<file path="src/rtl/stbuf_bus_bridge_if.sv">
// Signal bundle linking store_buffer, stbuf_bus_bridge and the word-aligned memory port.
// slave is the bridge's view; master is the view of the surrounding store_buffer + memory.
interface stbuf_bus_bridge_if #(
  parameter int unsigned ADDR_WIDTH = 32,
  parameter int unsigned DATA_WIDTH = 32,
  parameter int unsigned SIZE_WIDTH = 3
);
  logic [ADDR_WIDTH-1:0] stbuf_bus_read_addr;
  logic [SIZE_WIDTH-1:0] stbuf_bus_read_size;
  logic                  stbuf_bus_read_req;
  logic [ADDR_WIDTH-1:0] stbuf_bus_write_addr;
  logic [SIZE_WIDTH-1:0] stbuf_bus_write_size;
  logic [DATA_WIDTH-1:0] stbuf_bus_data;
  logic                  stbuf_bus_write_req;
  logic [DATA_WIDTH-1:0] bus_stbuf_data;
  logic                  bus_stbuf_read_ack;
  logic                  bus_stbuf_write_ack;

  logic [ADDR_WIDTH-1:0] mem_addr;
  logic                  mem_wr;
  logic [DATA_WIDTH-1:0] mem_wdata;
  logic [3:0]            mem_wstrb;
  logic                  mem_req;
  logic                  mem_gnt;
  logic                  mem_rvalid;
  logic [DATA_WIDTH-1:0] mem_rdata;

  modport slave (
    input  stbuf_bus_read_addr, stbuf_bus_read_size, stbuf_bus_read_req,
           stbuf_bus_write_addr, stbuf_bus_write_size, stbuf_bus_data, stbuf_bus_write_req,
           mem_gnt, mem_rvalid, mem_rdata,
    output bus_stbuf_data, bus_stbuf_read_ack, bus_stbuf_write_ack,
           mem_addr, mem_wr, mem_wdata, mem_wstrb, mem_req
  );

  modport master (
    output stbuf_bus_read_addr, stbuf_bus_read_size, stbuf_bus_read_req,
           stbuf_bus_write_addr, stbuf_bus_write_size, stbuf_bus_data, stbuf_bus_write_req,
           mem_gnt, mem_rvalid, mem_rdata,
    input  bus_stbuf_data, bus_stbuf_read_ack, bus_stbuf_write_ack,
           mem_addr, mem_wr, mem_wdata, mem_wstrb, mem_req
  );
endinterface

</file>
<file path="src/rtl/stbuf_bus_bridge.sv">
// Arbitrates store_buffer load misses and store drains onto one word-aligned req/gnt/rvalid
// memory port, splitting word-crossing accesses into two beats and right-justifying read data.
module stbuf_bus_bridge #(
  parameter int unsigned ADDR_WIDTH   = 32,
  parameter int unsigned DATA_WIDTH   = 32,
  parameter int unsigned SIZE_WIDTH   = 3,
  parameter int unsigned STARVE_LIMIT = 4
) (
  input logic               clk,
  input logic               rst,
  stbuf_bus_bridge_if.slave bus
);
  localparam int unsigned STARVE_WIDTH = $clog2(STARVE_LIMIT + 1);
  localparam logic [STARVE_WIDTH-1:0] STARVE_MAX = STARVE_WIDTH'(STARVE_LIMIT);

  typedef enum logic [1:0] {
    ST_IDLE,
    ST_REQ,
    ST_RWAIT,
    ST_DONE
  } state_e;

  state_e state_q, state_d;

  logic [ADDR_WIDTH-1:0]   addr_q, addr_d;
  logic [1:0]              off_q, off_d;
  logic [SIZE_WIDTH-1:0]   size_q, size_d;
  logic [DATA_WIDTH-1:0]   wdata_q, wdata_d;
  logic [DATA_WIDTH-1:0]   rdata_q, rdata_d;
  logic                    is_write_q, is_write_d;
  logic                    two_beats_q, two_beats_d;
  logic                    illegal_q, illegal_d;
  logic                    beat_q, beat_d;
  logic [STARVE_WIDTH-1:0] starve_q, starve_d;

  // Arbitration and request decode.
  logic                  read_pend, write_pend, pick_write;
  logic [ADDR_WIDTH-1:0] sel_addr;
  logic [SIZE_WIDTH-1:0] sel_size;
  logic                  sel_size_ok;
  logic [SIZE_WIDTH:0]   sel_span;

  always_comb begin
    read_pend   = bus.stbuf_bus_read_req;
    write_pend  = bus.stbuf_bus_write_req;
    pick_write  = write_pend && (!read_pend || (starve_q == STARVE_MAX));
    sel_addr    = pick_write ? bus.stbuf_bus_write_addr : bus.stbuf_bus_read_addr;
    sel_size    = pick_write ? bus.stbuf_bus_write_size : bus.stbuf_bus_read_size;
    sel_size_ok = (sel_size == SIZE_WIDTH'(1)) || (sel_size == SIZE_WIDTH'(2)) ||
                  (sel_size == SIZE_WIDTH'(4));
    sel_span    = {{(SIZE_WIDTH-1){1'b0}}, sel_addr[1:0]} + {1'b0, sel_size};
  end

  // Lane geometry of the latched access.
  logic [3:0]            size_mask;
  logic [7:0]            strb_wide;
  logic [3:0]            strb_lo, strb_hi;
  logic [4:0]            lo_shamt;
  logic [5:0]            hi_shamt;
  logic [DATA_WIDTH-1:0] keep_mask;
  logic [DATA_WIDTH-1:0] merged;

  always_comb begin
    case (size_q)
      SIZE_WIDTH'(1): begin
        size_mask = 4'b0001;
        keep_mask = {{(DATA_WIDTH-8){1'b0}}, 8'hff};
      end
      SIZE_WIDTH'(2): begin
        size_mask = 4'b0011;
        keep_mask = {{(DATA_WIDTH-16){1'b0}}, 16'hffff};
      end
      default: begin
        size_mask = 4'b1111;
        keep_mask = '1;
      end
    endcase
    lo_shamt  = {off_q, 3'b000};
    hi_shamt  = 6'(DATA_WIDTH) - {1'b0, off_q, 3'b000};
    strb_wide = {4'b0000, size_mask} << off_q;
    strb_lo   = strb_wide[3:0];
    strb_hi   = size_mask >> (3'd4 - {1'b0, off_q});
    // Beat 0 starts a fresh result; beat 1 supplies the upper bytes above the beat-0 tail.
    if (!beat_q) begin
      merged = bus.mem_rdata >> lo_shamt;
    end else begin
      merged = rdata_q | (bus.mem_rdata << hi_shamt);
    end
  end

  always_ff @(posedge clk) begin
    if (rst) begin
      state_q <= ST_IDLE;
    end else begin
      state_q <= state_d;
    end
  end

  // Illegal sizes still pass through REQ (with mem_req held low) so the ack lands one
  // cycle later, matching the timing store_buffer expects for any rejected request.
  always_comb begin
    state_d = state_q;
    case (state_q)
      ST_IDLE: begin
        if (read_pend || write_pend) begin
          state_d = ST_REQ;
        end
      end
      ST_REQ: begin
        if (illegal_q) begin
          state_d = ST_DONE;
        end else if (bus.mem_gnt) begin
          if (!is_write_q) begin
            state_d = ST_RWAIT;
          end else if (!(two_beats_q && !beat_q)) begin
            state_d = ST_DONE;
          end
        end
      end
      ST_RWAIT: begin
        if (bus.mem_rvalid) begin
          state_d = (two_beats_q && !beat_q) ? ST_REQ : ST_DONE;
        end
      end
      ST_DONE: state_d = ST_IDLE;
      default: state_d = ST_IDLE;
    endcase
  end

  always_comb begin
    addr_d      = addr_q;
    off_d       = off_q;
    size_d      = size_q;
    wdata_d     = wdata_q;
    rdata_d     = rdata_q;
    is_write_d  = is_write_q;
    two_beats_d = two_beats_q;
    illegal_d   = illegal_q;
    beat_d      = beat_q;
    starve_d    = starve_q;
    case (state_q)
      ST_IDLE: begin
        if (read_pend || write_pend) begin
          addr_d      = {sel_addr[ADDR_WIDTH-1:2], 2'b00};
          off_d       = sel_addr[1:0];
          size_d      = sel_size;
          wdata_d     = bus.stbuf_bus_data;
          rdata_d     = '0;
          is_write_d  = pick_write;
          two_beats_d = sel_span > (SIZE_WIDTH+1)'(4);
          illegal_d   = !sel_size_ok;
          beat_d      = 1'b0;
          if (pick_write) begin
            starve_d = '0;
          end else if (write_pend && (starve_q != STARVE_MAX)) begin
            starve_d = starve_q + STARVE_WIDTH'(1);
          end
        end
      end
      ST_REQ: begin
        if (!illegal_q && bus.mem_gnt && is_write_q && two_beats_q && !beat_q) begin
          beat_d = 1'b1;
        end
      end
      ST_RWAIT: begin
        if (bus.mem_rvalid) begin
          rdata_d = merged & keep_mask;
          if (two_beats_q && !beat_q) begin
            beat_d = 1'b1;
          end
        end
      end
      default: ;
    endcase
  end

  always_ff @(posedge clk) begin
    if (rst) begin
      addr_q      <= '0;
      off_q       <= '0;
      size_q      <= '0;
      wdata_q     <= '0;
      rdata_q     <= '0;
      is_write_q  <= 1'b0;
      two_beats_q <= 1'b0;
      illegal_q   <= 1'b0;
      beat_q      <= 1'b0;
      starve_q    <= '0;
    end else begin
      addr_q      <= addr_d;
      off_q       <= off_d;
      size_q      <= size_d;
      wdata_q     <= wdata_d;
      rdata_q     <= rdata_d;
      is_write_q  <= is_write_d;
      two_beats_q <= two_beats_d;
      illegal_q   <= illegal_d;
      beat_q      <= beat_d;
      starve_q    <= starve_d;
    end
  end

  // Gating on rst drops mem_req in the very cycle reset is asserted.
  always_comb begin
    bus.mem_req             = 1'b0;
    bus.mem_wr              = 1'b0;
    bus.mem_addr            = '0;
    bus.mem_wdata           = '0;
    bus.mem_wstrb           = '0;
    bus.bus_stbuf_read_ack  = 1'b0;
    bus.bus_stbuf_write_ack = 1'b0;
    bus.bus_stbuf_data      = rdata_q;
    if (!rst) begin
      case (state_q)
        ST_REQ: begin
          if (!illegal_q) begin
            bus.mem_req  = 1'b1;
            bus.mem_wr   = is_write_q;
            bus.mem_addr = beat_q ? (addr_q + ADDR_WIDTH'(4)) : addr_q;
            if (is_write_q) begin
              bus.mem_wstrb = beat_q ? strb_hi : strb_lo;
              bus.mem_wdata = beat_q ? (wdata_q >> hi_shamt) : (wdata_q << lo_shamt);
            end
          end
        end
        ST_DONE: begin
          bus.bus_stbuf_read_ack  = !is_write_q;
          bus.bus_stbuf_write_ack = is_write_q;
        end
        default: ;
      endcase
    end
  end
endmodule
</file>
<file path="src/flat_wrapper.sv">
// flat-port wrapper written by rule: the top's interface ports become plain ports
module stbuf_bus_bridge_flat 
#(
  parameter int unsigned ADDR_WIDTH   = 32,
  parameter int unsigned DATA_WIDTH   = 32,
  parameter int unsigned SIZE_WIDTH   = 3,
  parameter int unsigned STARVE_LIMIT = 4
)
  (clk, rst, bus_stbuf_bus_read_addr, bus_stbuf_bus_read_size, bus_stbuf_bus_read_req, bus_stbuf_bus_write_addr, bus_stbuf_bus_write_size, bus_stbuf_bus_data, bus_stbuf_bus_write_req, bus_mem_gnt, bus_mem_rvalid, bus_mem_rdata, bus_bus_stbuf_data, bus_bus_stbuf_read_ack, bus_bus_stbuf_write_ack, bus_mem_addr, bus_mem_wr, bus_mem_wdata, bus_mem_wstrb, bus_mem_req);
  stbuf_bus_bridge_if #(.ADDR_WIDTH(ADDR_WIDTH), .DATA_WIDTH(DATA_WIDTH), .SIZE_WIDTH(SIZE_WIDTH)) bus_i ();
  input logic clk;
  input logic rst;
  input wire logic [$bits(bus_i.stbuf_bus_read_addr)-1:0] bus_stbuf_bus_read_addr;
  input wire logic [$bits(bus_i.stbuf_bus_read_size)-1:0] bus_stbuf_bus_read_size;
  input wire logic [$bits(bus_i.stbuf_bus_read_req)-1:0] bus_stbuf_bus_read_req;
  input wire logic [$bits(bus_i.stbuf_bus_write_addr)-1:0] bus_stbuf_bus_write_addr;
  input wire logic [$bits(bus_i.stbuf_bus_write_size)-1:0] bus_stbuf_bus_write_size;
  input wire logic [$bits(bus_i.stbuf_bus_data)-1:0] bus_stbuf_bus_data;
  input wire logic [$bits(bus_i.stbuf_bus_write_req)-1:0] bus_stbuf_bus_write_req;
  input wire logic [$bits(bus_i.mem_gnt)-1:0] bus_mem_gnt;
  input wire logic [$bits(bus_i.mem_rvalid)-1:0] bus_mem_rvalid;
  input wire logic [$bits(bus_i.mem_rdata)-1:0] bus_mem_rdata;
  output wire logic [$bits(bus_i.bus_stbuf_data)-1:0] bus_bus_stbuf_data;
  output wire logic [$bits(bus_i.bus_stbuf_read_ack)-1:0] bus_bus_stbuf_read_ack;
  output wire logic [$bits(bus_i.bus_stbuf_write_ack)-1:0] bus_bus_stbuf_write_ack;
  output wire logic [$bits(bus_i.mem_addr)-1:0] bus_mem_addr;
  output wire logic [$bits(bus_i.mem_wr)-1:0] bus_mem_wr;
  output wire logic [$bits(bus_i.mem_wdata)-1:0] bus_mem_wdata;
  output wire logic [$bits(bus_i.mem_wstrb)-1:0] bus_mem_wstrb;
  output wire logic [$bits(bus_i.mem_req)-1:0] bus_mem_req;
  assign bus_i.stbuf_bus_read_addr = bus_stbuf_bus_read_addr;
  assign bus_i.stbuf_bus_read_size = bus_stbuf_bus_read_size;
  assign bus_i.stbuf_bus_read_req = bus_stbuf_bus_read_req;
  assign bus_i.stbuf_bus_write_addr = bus_stbuf_bus_write_addr;
  assign bus_i.stbuf_bus_write_size = bus_stbuf_bus_write_size;
  assign bus_i.stbuf_bus_data = bus_stbuf_bus_data;
  assign bus_i.stbuf_bus_write_req = bus_stbuf_bus_write_req;
  assign bus_i.mem_gnt = bus_mem_gnt;
  assign bus_i.mem_rvalid = bus_mem_rvalid;
  assign bus_i.mem_rdata = bus_mem_rdata;
  assign bus_bus_stbuf_data = bus_i.bus_stbuf_data;
  assign bus_bus_stbuf_read_ack = bus_i.bus_stbuf_read_ack;
  assign bus_bus_stbuf_write_ack = bus_i.bus_stbuf_write_ack;
  assign bus_mem_addr = bus_i.mem_addr;
  assign bus_mem_wr = bus_i.mem_wr;
  assign bus_mem_wdata = bus_i.mem_wdata;
  assign bus_mem_wstrb = bus_i.mem_wstrb;
  assign bus_mem_req = bus_i.mem_req;
  stbuf_bus_bridge #(.ADDR_WIDTH(ADDR_WIDTH), .DATA_WIDTH(DATA_WIDTH), .SIZE_WIDTH(SIZE_WIDTH), .STARVE_LIMIT(STARVE_LIMIT)) u_core (.clk(clk), .rst(rst), .bus(bus_i));
endmodule
</file>
<file path="config.mk">
export PLATFORM = asap7
export DESIGN_NAME = stbuf_bus_bridge_flat
export DESIGN_NICKNAME = d
export VERILOG_FILES = /design/src/rtl/stbuf_bus_bridge_if.sv /design/src/rtl/stbuf_bus_bridge.sv /design/src/flat_wrapper.sv
export SDC_FILE = /design/constraint.sdc
export NUM_CORES = 1
export LEC_CHECK = 0
export ABC_AREA = 1
export BUFFER_PORTS_ARGS = -buffer_cell BUFx2_ASAP7_75t_R
export CORE_MARGIN = 1.5
export CORE_UTILIZATION = 47
export CORNER = TC
export CTS_BUF_LIST = BUFx16f_ASAP7_75t_R
export DETAILED_ROUTE_END_ITERATION = 8
export GPL_TIMING_DRIVEN = 0
export PLACE_DENSITY = 0.78
export SLEW_MARGIN = 10
export SYNTH_ARGS = -nofsm -noshare
export SYNTH_HDL_FRONTEND = slang
export SYNTH_SLANG_ARGS = --single-unit
</file>
<file path="constraint.sdc">
# times in ps, capacitances in fF
create_clock -name clk -period 340 [get_ports clk]
set_input_delay 34 -clock clk [delete_from_list [all_inputs] [get_ports clk]]
set_output_delay 34 -clock clk [all_outputs]
set_load 2 [all_outputs]
</file>
Yosys cells after proc, flatten, opt, wreduce, memory -nomap -nowiden
Cells that the tools add are included.
Cells by class
  $add $sub $neg: 5
  magnitude comparators: 1
  eq/ne operators: 16
  shift-type cells: 6
  muxes and demuxes: 47
  bitwise operators: 2
  reduce and logical (&&, ||, !) cells: 25
Operator list (number)
  two-way mux 32 bit: 13
  case mux 32 bit (2 select lines): 2
  adder 32 x 3 -> 32 bit (second input constant): 1
  bitwise AND 32 bit: 1
  bitwise OR 32 bit: 1
  << shifter 32 x 5 -> 32 bit: 1
  << shifter 32 x 6 -> 32 bit: 1
  >> shifter 32 x 5 -> 32 bit: 1
  >> shifter 32 x 6 -> 32 bit: 1
  two-way mux 4 bit: 5
  two-way mux 1 bit: 14
  two-way mux 2 bit: 7
  two-way mux 3 bit: 3
  case mux 2 bit (4 select lines): 1
  case mux 4 bit (2 select lines): 1
  logical AND 1 bit: 7
  equality test 3 x 1 -> 1 bit (second input constant): 2
  equality test 3 x 2 -> 1 bit (second input constant): 2
  equality test 3 bit (second input constant): 2
  inequality test 2 x 1 -> 1 bit (second input constant): 3
  AND reduction 3 bit: 2
  subtractor 6 x 5 -> 6 bit (first input constant): 1
  zero test 1 bit: 5
  AND reduction 5 bit: 1
  other kinds (19): 24
Storage, ports and cells
  register bits: 108
  input bits: 140
  output and inout bits: 104
  logic and storage cells: 113

Longest topological paths before layout
Gate-level depths: netlist of run 1.
  depth in word-level cells: 8
  mapped depth: 10

Worst setup path after synthesis of run 1
Ideal clock, no wire load.
  path type: register to output
  start point: register u_core.beat_q
  end point: output port bus_mem_wstrb[3]
  data arrival time: 267.9 ps
  required time: 306.0 ps
  setup slack: 38.1 ps
  cell stages (with the launch flop): 7
  path buffers: 3
  path through: DFFHQNx1 BUFx2 INVx1 BUFx2 BUFx2 NOR2x2 OA211x2
On the way
  cells in the longest elaborated chain, start to end: 5
RTL lines
  from (decl): line stbuf_bus_bridge.sv:33  | logic beat_q, beat_d;
  from (signal assigned): line stbuf_bus_bridge.sv:198  | beat_q <= beat_d;
  two-way mux 4 bit: line stbuf_bus_bridge.sv:221  | bus.mem_wstrb = beat_q ? strb_hi : strb_lo;
  two-way mux 4 bit: line stbuf_bus_bridge.sv:220  | if (is_write_q) begin
  two-way mux 4 bit: line stbuf_bus_bridge.sv:216  | if (!illegal_q) begin
  two-way mux 4 bit: line stbuf_bus_bridge.sv:214  | case (state_q)
  two-way mux 4 bit: line stbuf_bus_bridge.sv:213  | if (!rst) begin
  to (decl): line flat_wrapper.sv:29  | output wire logic [$bits(bus_i.mem_wstrb)-1:0] bus_mem_wstrb;
No other way between the ends.

Worst setup path in the final report of run 1
  start point: register u_core.beat_q
  end point: output port bus_mem_addr[11]
On the way
  cells in the longest elaborated chain, start to end: 4
RTL lines
  two-way mux 32 bit: line stbuf_bus_bridge.sv:219  | bus.mem_addr = beat_q ? (addr_q + ADDR_WIDTH'(4)) : addr_q;
  two-way mux 32 bit: line stbuf_bus_bridge.sv:216
  two-way mux 32 bit: line stbuf_bus_bridge.sv:214
  two-way mux 32 bit: line stbuf_bus_bridge.sv:213
  to (decl): line flat_wrapper.sv:26  | output wire logic [$bits(bus_i.mem_addr)-1:0] bus_mem_addr;
No other way between the ends.

==> results of run 1 <==
layer usage:
layer / global-route usage / up-vias / wire length (um)
M7: 0 / - / 0
M6: 0 / 0 / 0
M5: 0.0398 / 0 / 200
M4: 0.0363 / 179 / 509
M3: 0.240 / 942 / 1830
M2: 0.251 / 6024 / 1280
M1: - / 4384 / -
sequential cells by signal (all words and copies together), names as in the netlist:
signal	cells
u_core.illegal_q	1
u_core.two_beats_q	1
u_core.off_q	2
u_core.bus.bus_stbuf_data	32
u_core.wdata_q	32
u_core.starve_q	3
u_core.state_q	2
u_core.beat_q	1
u_core.is_write_q	1
u_core.addr_q	30
u_core.size_q	3
layout by cell type, fill, tap and decap left out, types with 48 or more instances in the layout:
master and n:
AO21x1 143, AO22x1 62, NAND2x1 124, NOR2x1 111, OAI21x1 48, BUFx2 239, DFFHQNx1 108, INVx1 168
BUFx3 64, AOI21x1 70
metrics by stage:
step           hold WS [ps]  cells  setup TNS (ps)
2_1_floorplan          41.1   1165               0
3_3_place_gp           53.0   1524            -108
3_5_place_dp           53.8   1524            -114
4_1_cts               0.693   1562            -231
5_1_grt               0.547   1575            -221
6_report               2.84   1575           -20.2
path summary, 6_finish.rpt:
kind / slack, ps / to / cells after the start
setup / recovery: -4 / bus_mem_addr[11] / 10
hold / removal: 3 / u_core.wdata_q[12] / 2
setup reg to reg: 22 / u_core.wdata_q[8] / 9
hold reg to reg: 53 / u_core.bus.bus_stbuf_data[5] / 1
area by class of cell:
class	count	share of cell area
clock inverter	6	0.00456
buffer	73	0.0461
inverter	179	0.0507
tie	2	0.000547
multi-input combinational	799	0.516
sequential	108	0.197
timing repair buffer	278	0.143
tap	120	0.0219
clock buffer	10	0.0201
worst max-delay path, stage by stage (launching register included):
cell      delay, ps
DFFHQNx1         57
BUFx3            24
NOR2x2           13
NAND3x2          27
NOR2x2           23
NAND2x2          19
BUFx3            23
INVx1            10
NAND2x1          15
AND3x1           27
BUFx2            22
cells by family (layout without fill, tap and decap cells):
group                  after synthesis  count (layout)  share of synthesized area
AO/OA/AOI/OAI                      386             386                      0.329
XOR/XNOR                             2               2                    0.00254
buffers and inverters              256             546                      0.112
flip-flops                         108             108                      0.250
other                                1               2                   0.000347
AND/OR/NAND/NOR                    411             411                      0.306
repair_timing:
item | in CTS | in global routing
resized for setup | 101 | 69
setup endpoints to repair | 67 | 62
pin swaps | 21 | 27
cloned | 1 | 1
setup buffers | 22 | 15
report_power, final:
part / switching (uW) / internal, uW / total, uW
combinational: 423 / 315 / 738
clock: 162 / 211 / 373
sequential: 43.3 / 471 / 514
total: 628 / 997 / 1630
==> results by group, run 1 <==
Final layout
  – Register area: 31.5 um2
  – Fin util: 0.603
  – Fillcell total: 1397
  – Nets: 1590
  – Area of the multi-input gates: 82.5 um2
  – Layout cell share with drive strength beyond 1: 0.355
  – Area growth syn-to-layout: 26.8%
  – Design area: 160 um2
  – Number of diodes: 0

Global routing
  – GRT Residual Overflow: 0
  – First-pass GRT wire length: 5.69 mm
  – GRT Total Usage: 0.117
  – Vias in the first global route: 10600
  – Largest net degree at the start of global routing: 20

Die
  – Die width: 19.4 um
  – Starting Density: 0.476
  – Rows: 60
  – Core area: 265 um2
  – Die Footprint: 376 um2
  – Chip height: 19.4 um
  – IO Pins: 244

STA
  – Fin. max-slew vios: 0
  – Setup WS post-layout: -4.48 ps
  – RSZ-0062 raised after global routing: true
  – Fin crit period: 344 ps
  – Fin crit share: 1.01
  – Max-slew headroom: 0.682
  – Final setup violation count: 6
  – Clock skew: 3.48 ps
  – Slew @ Worst Pin: 102 ps
  – Final Hold Fails: 0
  – Peak Freq: 2900 MHz

CTS
  – Hold bufs inserted after CTS: 0
  – TritonCTS Buffers: 9
  – H-Tree Depth: 3
  – Root buf cell: BUFx16f
  – Clk sinks: 108
  – TritonCTS clock tree: done
  – Worst-path clk slew: 14 ps
  – CTS max path bufs: 2
  – Skew-Pair Late Insertion Delay: 50 ps

Outcome
  – Failing checks: setup timing
  – Status: finished, violations left

Critical path
  – Crit path launch type: register
  – Worst Path Arrival: 310 ps
  – Setup crit start: u_core.beat_q
  – Crit end category: primary output
  – CP Data Required Time: 306 ps
  – Crit Path Class: register to primary output
  – Worst Path Max Fanout: 3
  – R2R Path Start: u_core.state_q[0]

Synth
  – Seq/Total Area, Yosys: 0.250
  – Fraction of registers with async set/reset: 0
  – Synth top area share: 0.250
  – Most common cell in the netlist: INVx1
  – Syn Std Cell Area: 126 um2
  – Post-synth top cells: 173 x INVx1, 143 x AO21x1, 129 x NAND2x1
  – Top post-synthesis cells by area: DFFHQNx1 25%, AO21x1 9.9%, NAND2x1 8.9%, NOR2x1 8.0%, AOI21x1 6.5%
  – Yosys reg bits: 108
  – Mean post-synth cell area: 0.108 um2
  – Area leader, netlist: DFFHQNx1
  – Total number of yosys warnings: 1
  – Synth Instances: 1164
  – Netlist cell types: 35
  – Main synth FF type: DFFHQNx1

Pwr
  – Peak VDD IR: 4.81 mV
  – Pwr/cell area: 10200 nW/um2
  – Leak: 0.153 uW
  – Overall Power: 1630 uW

Placement
  – DP Wirelength: 2.97 mm
  – Port Buffer Count: 239
  – GP Congestion: 0.623
  – DP Area: 147 um2
  – Dpl ws: -26.6 ps

Drt
  – DR WL/cell: 2.42 um
  – Final wirelength: 3.81 mm
  – Drt drc: 0
  – Drt pass-1 iters: 4
  – Antenna Nets Post-Route: 0
  – Vias post-DR: 11500
  – Vias per Instance: 7.32
  – DR iter-0 viols: 206

Worst hold path
  – Min-Delay Path Class: input pin to register
  – Hold Path Origin: bus_stbuf_bus_data[12]

Job
  – Max Cap Viol: 0
(Power assumes the default switching activity.)
==> run 2, diff against run 1 <==
- BUFFER_PORTS_ARGS: -buffer_cell BUFx2_ASAP7_75t_R -> unset
- DONT_BUFFER_PORTS: unset -> 1
- PLACE_DENSITY: 0.78 -> 0.69
==> results by group, run 2 (synthesis gave the netlist of run 1 again) <==
Drt
  – Antenna Nets Post-Route: 0 (unchanged)
  – Drt drc: 0 (unchanged)
  – Vias post-DR: 10300 (was 11500)
  – Vias per Instance: 7.58 (was 7.32)
  – DR WL/cell: 2.67 um (was 2.42 um)
  – DR iter-0 viols: 167 (was 206)
  – DR WL M4: 490 um (was 509 um)
  – Final wirelength: 3.62 mm (was 3.81 mm)
  – WL M2: 1.25 mm (was 1.28 mm)
  – Routed wl M3: 1.69 mm (was 1.83 mm)
  – Drt pass-1 iters: 4 (unchanged)

Worst hold path
  – Min-Delay Path Class: input pin to register (unchanged)

STA
  – Final setup violation count: 0 (was 6)
  – RSZ-0062 raised after global routing: true (unchanged)
  – Setup WS post-layout: 1.50 ps (was -4.48 ps)
  – Final Hold Fails: 0 (unchanged)
  – Fin. max-slew vios: 0 (unchanged)
  – Clock skew: 4.81 ps (was 3.48 ps)
  – Peak Freq: 2950 MHz (was 2900 MHz)
  – Max-slew headroom: 0.681 (was 0.682)
  – Slew @ Worst Pin: 102 ps (about the same)
  – Fin crit period: 339 ps (was 344 ps)
  – Fin crit share: 0.996 (was 1.01)
  – Fin Hold WS: 3.63 ps (was 2.84 ps)
  – Final setup TNS: 0 ps (was -20.2 ps)

Global routing
  – Vias in the first global route: 9411 (was 10600)
  – GRT Total Usage: 0.111 (was 0.117)
  – First-pass GRT wire length: 5.30 mm (was 5.69 mm)
  – GRT Residual Overflow: 0 (unchanged)
  – Largest net degree at the start of global routing: 18 (was 20)

Final layout
  – Design area: 140 um2 (was 160 um2)
  – Fillcell total: 1435 (was 1397)
  – Cell Count, Final, Fillers Out: 1356 (was 1575)
  – Layout cell share with drive strength beyond 1: 0.243 (was 0.355)
  – Nets: 1372 (was 1590)
  – Leading cell type in the layout, fill and taps excluded: INVx1 (was BUFx2)
  – Number of diodes: 0 (unchanged)
  – Area growth syn-to-layout: 11.0% (was 26.8%)
  – Most frequent cells in the layout: 169 x INVx1, 143 x AO21x1, 124 x NAND2x1 (was 239 x BUFx2, 168 x INVx1, 143 x AO21x1)

Die
  – Die width: 19.4 um (unchanged)
  – Starting Density: 0.476 (unchanged)
  – Die Footprint: 376 um2 (unchanged)
  – Core area: 265 um2 (unchanged)
  – IO Pins: 244 (unchanged)
  – Rows: 60 (unchanged)
  – Chip height: 19.4 um (unchanged)

CTS
  – Skew-Pair Late Insertion Delay: 50 ps (about the same)
  – H-Tree Depth: 3 (unchanged)
  – TritonCTS clock tree: done (unchanged)
  – CTS max path bufs: 2 (unchanged)
  – Worst-path clk slew: 15 ps (was 14 ps)
  – Root buf cell: BUFx16f (unchanged)
  – TritonCTS Buffers: 9 (unchanged)
  – Clk sinks: 108 (unchanged)

Critical path
  – CP Data Required Time: 306 ps (about the same)
  – Worst Path Arrival: 305 ps (was 310 ps)
  – Critical path's slowest cell: DFFHQNx1 (unchanged)
  – Crit path cell chain: BUFx3 -> NOR2x2 -> NAND3x2 -> NOR2x2 -> NAND2x2 -> NOR2x2 -> BUFx3 -> NAND3x1 -> AOI21x1 (was BUFx3 -> NOR2x2 -> NAND3x2 -> NOR2x2 -> NAND2x2 -> BUFx3 -> INVx1 -> NAND2x1 -> AND3x1 -> BUFx2)
  – Cell mode on critical path: NOR2x2
  – Delay-heaviest family, CP: simple AND/OR/NAND/NOR gates (unchanged)
  – Crit Path Class: register to primary output (unchanged)
  – Largest stage delay on the critical path: 57 ps (about the same)
  – Crit path launch type: register (unchanged)
  – Critical path buffers and inverters: 2 (was 4)
  – Worst Path Max Fanout: 7 (was 3)
  – Crit end category: primary output (unchanged)

Pwr
  – Seq pwr share: 0.333 (was 0.316)
  – Logic pwr share: 0.430 (was 0.454)
  – Internal power: 945 uW (was 997 uW)
  – Peak VDD IR: 4.29 mV (was 4.81 mV)
  – Leak: 0.120 uW (was 0.153 uW)
  – Power share of the clock group: 0.237 (was 0.229)
  – Pwr/cell area: 11000 nW/um2 (was 10200 nW/um2)
  – Sw Share: 0.387 (was 0.386)
  – Net switching power: 596 uW (was 628 uW)

Placement
  – Placed Cells incl. Taps: 1285 (was 1524)
  – DP Wirelength: 2.89 mm (was 2.97 mm)
  – Port Buffer Count: 0 (was 239)
  – DP Area: 130 um2 (was 147 um2)
  – Dpl ws: -11.7 ps (was -26.6 ps)
  – GP Congestion: 0.583 (was 0.623)

Job
  – Max Cap Viol: 0 (unchanged)

Outcome
  – Status: finished clean (was finished, violations left)
run 2: path summary, 6_finish.rpt:
path / start / to / slack [ps] / cells past startpoint
worst max register to register: u_core.state_q[0] / u_core.wdata_q[19] / 25 / 8
worst min-delay path: bus_stbuf_bus_data[13] / u_core.wdata_q[13] / 4 / 2
worst min register to register: u_core.bus.bus_stbuf_data[4] / u_core.bus.bus_stbuf_data[4] / 53 / 1
worst max-delay path: u_core.beat_q / bus_mem_addr[28] / 1 / 9
run 2: area by class of cell:
type,count,area (um2),share of cell area
Multi-Input combinational cell,799,81.5,0.582
Sequential cell,108,31.5,0.225
Inverter,179,8.03,0.0574
Buffer,75,6.75,0.0482
Timing Repair Buffer,58,4.77,0.0341
Tap cell,120,3.50,0.0250
Clock buffer,10,3.21,0.0229
Clock inverter,5,0.627,0.00448
Tie cell,2,0.0875,0.000625
run 2: worst reg2reg max path, delay by kind of cell, from the launching register on:
kind                   cells  stage delay [ps]
AO/OA/AOI/OAI              1               36
buffers and inverters      4              136
AND/OR/NAND/NOR            3               76
flip-flops                 1               61
run 2: stage by stage:
step | power [uW] | utilization
floorplan | 1060 | -
global placement | 1150 | 0.489
detailed placement | 1150 | 0.489
CTS | 1530 | 0.523
global route | 1580 | 0.528
finish | 1540 | 0.528
run 2: power by group through the flow:
stage               Clock [uW]  Sequential (uW)  Combinational (uW)
finish                     365              513                 663
CTS                        367              513                 654
global route               378              516                 691
detailed placement           0              524                 626
floorplan                    0              519                 544
global placement             0              524                 624
run 2: routing by layer:
metal / GRT usage / vias up / part of all wire
M5: 0.0375 / 4 / 0.051
M3: 0.223 / 736 / 0.47
M4: 0.0492 / 159 / 0.14
M6: 0 / 0 / 0
M2: 0.234 / 5437 / 0.35
M7: 0 / - / 0
M1: - / 3948 / -
run 2: what timing repair did:
item                                    in CTS  in global routing
hold endpoints to repair                    33                  0
hold buffers                                33                  0
endpoints found under the setup margin      62                 48
cloned                                       1                  0
setup buffers                               16                  8
pin swaps                                    5                 11
resized for setup                           35                 25
==> run 3, diff against run 2 <==
- CORE_UTILIZATION: 47 -> 37
- PLACE_DENSITY: 0.69 -> 0.59
==> results by group, run 3 (synthesis gave the netlist of run 1 again) <==
Critical path
  – Worst Path Arrival: 305 ps (about the same)
  – R2r setup slk: 13 ps (was 25 ps)
  – CP Data Required Time: 306 ps (about the same)
  – Crit Path Class: register to primary output (unchanged)
  – Worst Path Max Fanout: 4 (was 7)
  – Crit end category: primary output (unchanged)
  – Crit path launch type: register (unchanged)
  – Crit path cell chain: NOR2x1 -> AND4x1 -> AND3x2 -> AO21x1 -> NOR2x1 (was BUFx3 -> NOR2x2 -> NAND3x2 -> NOR2x2 -> NAND2x2 -> NOR2x2 -> BUFx3 -> NAND3x1 -> AOI21x1)
  – Cell mode on critical path: NOR2x1 (was NOR2x2)
  – Largest stage delay on the critical path: 68 ps (was 57 ps)
  – Critical path's slowest cell: AND4x1 (was DFFHQNx1)
  – R2R Path Start: u_core.state_q[1] (was u_core.state_q[0])
  – Worst R2R Path Depth: 10 (was 8)
  – RR Endpoint: u_core.wdata_q[15] (was u_core.wdata_q[19])

Drt
  – Final wirelength: 3.95 mm (was 3.62 mm)
  – DR WL/cell: 2.85 um (was 2.67 um)
  – DR iter-0 viols: 163 (was 167)
  – Drt drc: 0 (unchanged)
  – Vias per Instance: 7.52 (was 7.58)
  – Vias post-DR: 10400 (was 10300)
  – Antenna Nets Post-Route: 0 (unchanged)
  – Drt pass-1 iters: 4 (unchanged)

STA
  – Peak Freq: 2950 MHz (about the same)
  – RSZ-0062 raised after global routing: true (unchanged)
  – Max-slew headroom: 0.672 (was 0.681)
  – Final Hold Fails: 0 (unchanged)
  – Fin Hold WS: 3.04 ps (was 3.63 ps)
  – Clock skew: 4.38 ps (was 4.81 ps)
  – Fin. max-slew vios: 0 (unchanged)
  – Final setup violation count: 0 (unchanged)
  – Slew @ Worst Pin: 105 ps (was 102 ps)
  – Fin crit period: 339 ps (about the same)
  – Fin crit share: 0.997 (was 0.996)
  – Setup WS post-layout: 1.02 ps (was 1.50 ps)

Die
  – Rows: 67 (was 60)
  – Starting Density: 0.379 (was 0.476)
  – Chip height: 21.5 um (was 19.4 um)
  – Core area: 333 um2 (was 265 um2)
  – IO Pins: 244 (unchanged)
  – Die Footprint: 461 um2 (was 376 um2)
  – Die width: 21.5 um (was 19.4 um)

Final layout
  – Leading cell type in the layout, fill and taps excluded: INVx1 (unchanged)
  – Number of diodes: 0 (unchanged)
  – Area growth syn-to-layout: 12.2% (was 11.0%)
  – Most frequent cells in the layout: 168 x INVx1, 143 x AO21x1, 125 x NAND2x1 (was 169 x INVx1, 143 x AO21x1, 124 x NAND2x1)
  – Layout cell share with drive strength beyond 1: 0.253 (was 0.243)
  – Nets: 1386 (was 1372)
  – Design area: 141 um2 (was 140 um2)

Pwr
  – Peak VDD IR: 3.69 mV (was 4.29 mV)
  – Pwr/cell area: 11000 nW/um2 (about the same)
  – Leak: 0.121 uW (was 0.120 uW)
  – Overall Power: 1550 uW (was 1540 uW)

CTS
  – Clk sinks: 108 (unchanged)
  – CTS max path bufs: 2 (unchanged)
  – TritonCTS Buffers: 9 (unchanged)
  – H-Tree Depth: 3 (unchanged)
  – Skew-Pair Late Insertion Delay: 51 ps (was 50 ps)
  – Worst-path clk slew: 15 ps (about the same)
  – Root buf cell: BUFx16f (unchanged)
  – TritonCTS clock tree: done (unchanged)

Worst hold path
  – Worst hold stages: 2 (unchanged)
  – Min-Delay Path Class: input pin to register (unchanged)
  – Hold endpoint: u_core.wdata_q[10] (was u_core.wdata_q[13])
  – Hold Path Origin: bus_stbuf_bus_data[10] (was bus_stbuf_bus_data[13])

Job
  – Max Cap Viol: 0 (unchanged)

Placement
  – DP Wirelength: 3.15 mm (was 2.89 mm)
  – Port Buffer Count: 0 (unchanged)
  – GP Congestion: 0.596 (was 0.583)
  – DP Area: 130 um2 (about the same)
  – Dpl ws: -15.0 ps (was -11.7 ps)

Global routing
  – First-pass GRT wire length: 5.67 mm (was 5.30 mm)
  – Vias in the first global route: 9538 (was 9411)
  – GRT Total Usage: 0.101 (was 0.111)
  – GRT Residual Overflow: 0 (unchanged)
  – Largest net degree at the start of global routing: 20 (was 18)

Outcome
  – Status: finished clean (unchanged)
run 3: changes by cell type in the layout (fill, tap and decap cells not counted), moves of 2 or more:
cell     previous run  this run
BUFx2              80        89
INVx2               9        12
BUFx3              35        37
BUFx4f              4         6
NAND3x1            14        12
NAND3x2             2         4
run 3: timing repair:
item | 4_1_cts | 5_1_grt
resized for setup | 43 | 23
hold buffers | 37 | 6
hold endpoints to repair | 33 | 6
pin swaps | 8 | 13
cloned | 0 | 1
endpoints found under the setup margin | 64 | 58
setup buffers | 18 | 10
run 3: worst max-delay path, delay by kind of cell (launching register included):
family,cells,cell delay (ps)
flops,1,66
simple gates,4,162
compound gates,1,23
run 3: where the power goes:
part           internal [uW]  switching, uW  leakage (uW)
clock                    207            157       0.00545
sequential               471           42.8        0.0241
combinational            270            404        0.0916
run 3: worst max-delay path by stage:
stage | slack [ps] | depth (start not counted) | from | to
3_5_place_dp | -15 | 6 | u_core.beat_q | bus_mem_wstrb[3]
6_report | 1 | 5 | u_core.addr_q[9] | bus_mem_addr[23]
5_1_grt | -11 | 5 | u_core.addr_q[9] | bus_mem_addr[23]
3_3_place_gp | -16 | 6 | u_core.beat_q | bus_mem_wstrb[3]
4_1_cts | -2 | 9 | u_core.beat_q | bus_mem_addr[31]
2_1_floorplan | 38 | 6 | u_core.beat_q | bus_mem_wstrb[3]
run 3: per-stage QoR:
| step | std cells | utilization | TNS, ps |
|---|---|---|---|
| finish | 1384 | 0.425 | 0 |
| global route | 1384 | 0.425 | -80.1 |
| CTS | 1368 | 0.419 | -2.46 |
| detailed placement | 1299 | 0.391 | -16.2 |
| global placement | 1299 | 0.391 | -16.8 |
| floorplan | 1165 | - | 0 |
run 3: routing by layer:
| layer | vias up | wire length, um | part of all wire | track usage |
|---|---|---|---|---|
| M5 | 2 | 194 | 0.049 | 0.0292 |
| M3 | 698 | 1820 | 0.46 | 0.198 |
| M1 | 3974 | - | - | - |
| M2 | 5566 | 1410 | 0.36 | 0.214 |
| M6 | 0 | 0 | 0 | 0 |
| M4 | 169 | 518 | 0.13 | 0.0520 |
| M7 | - | 0 | 0 | 0 |
run 3: area by class of cell:
cell class	count	area, um2
clock inverters	5	0.335
tie cells	2	0.0875
inverters	179	8.05
flip-flops and latches	108	31.5
clock buffers	10	3.21
well taps	134	3.91
repair buffers	72	5.85
multi-input cells	799	81.7
plain buffers	75	6.88
fillers	1782	192
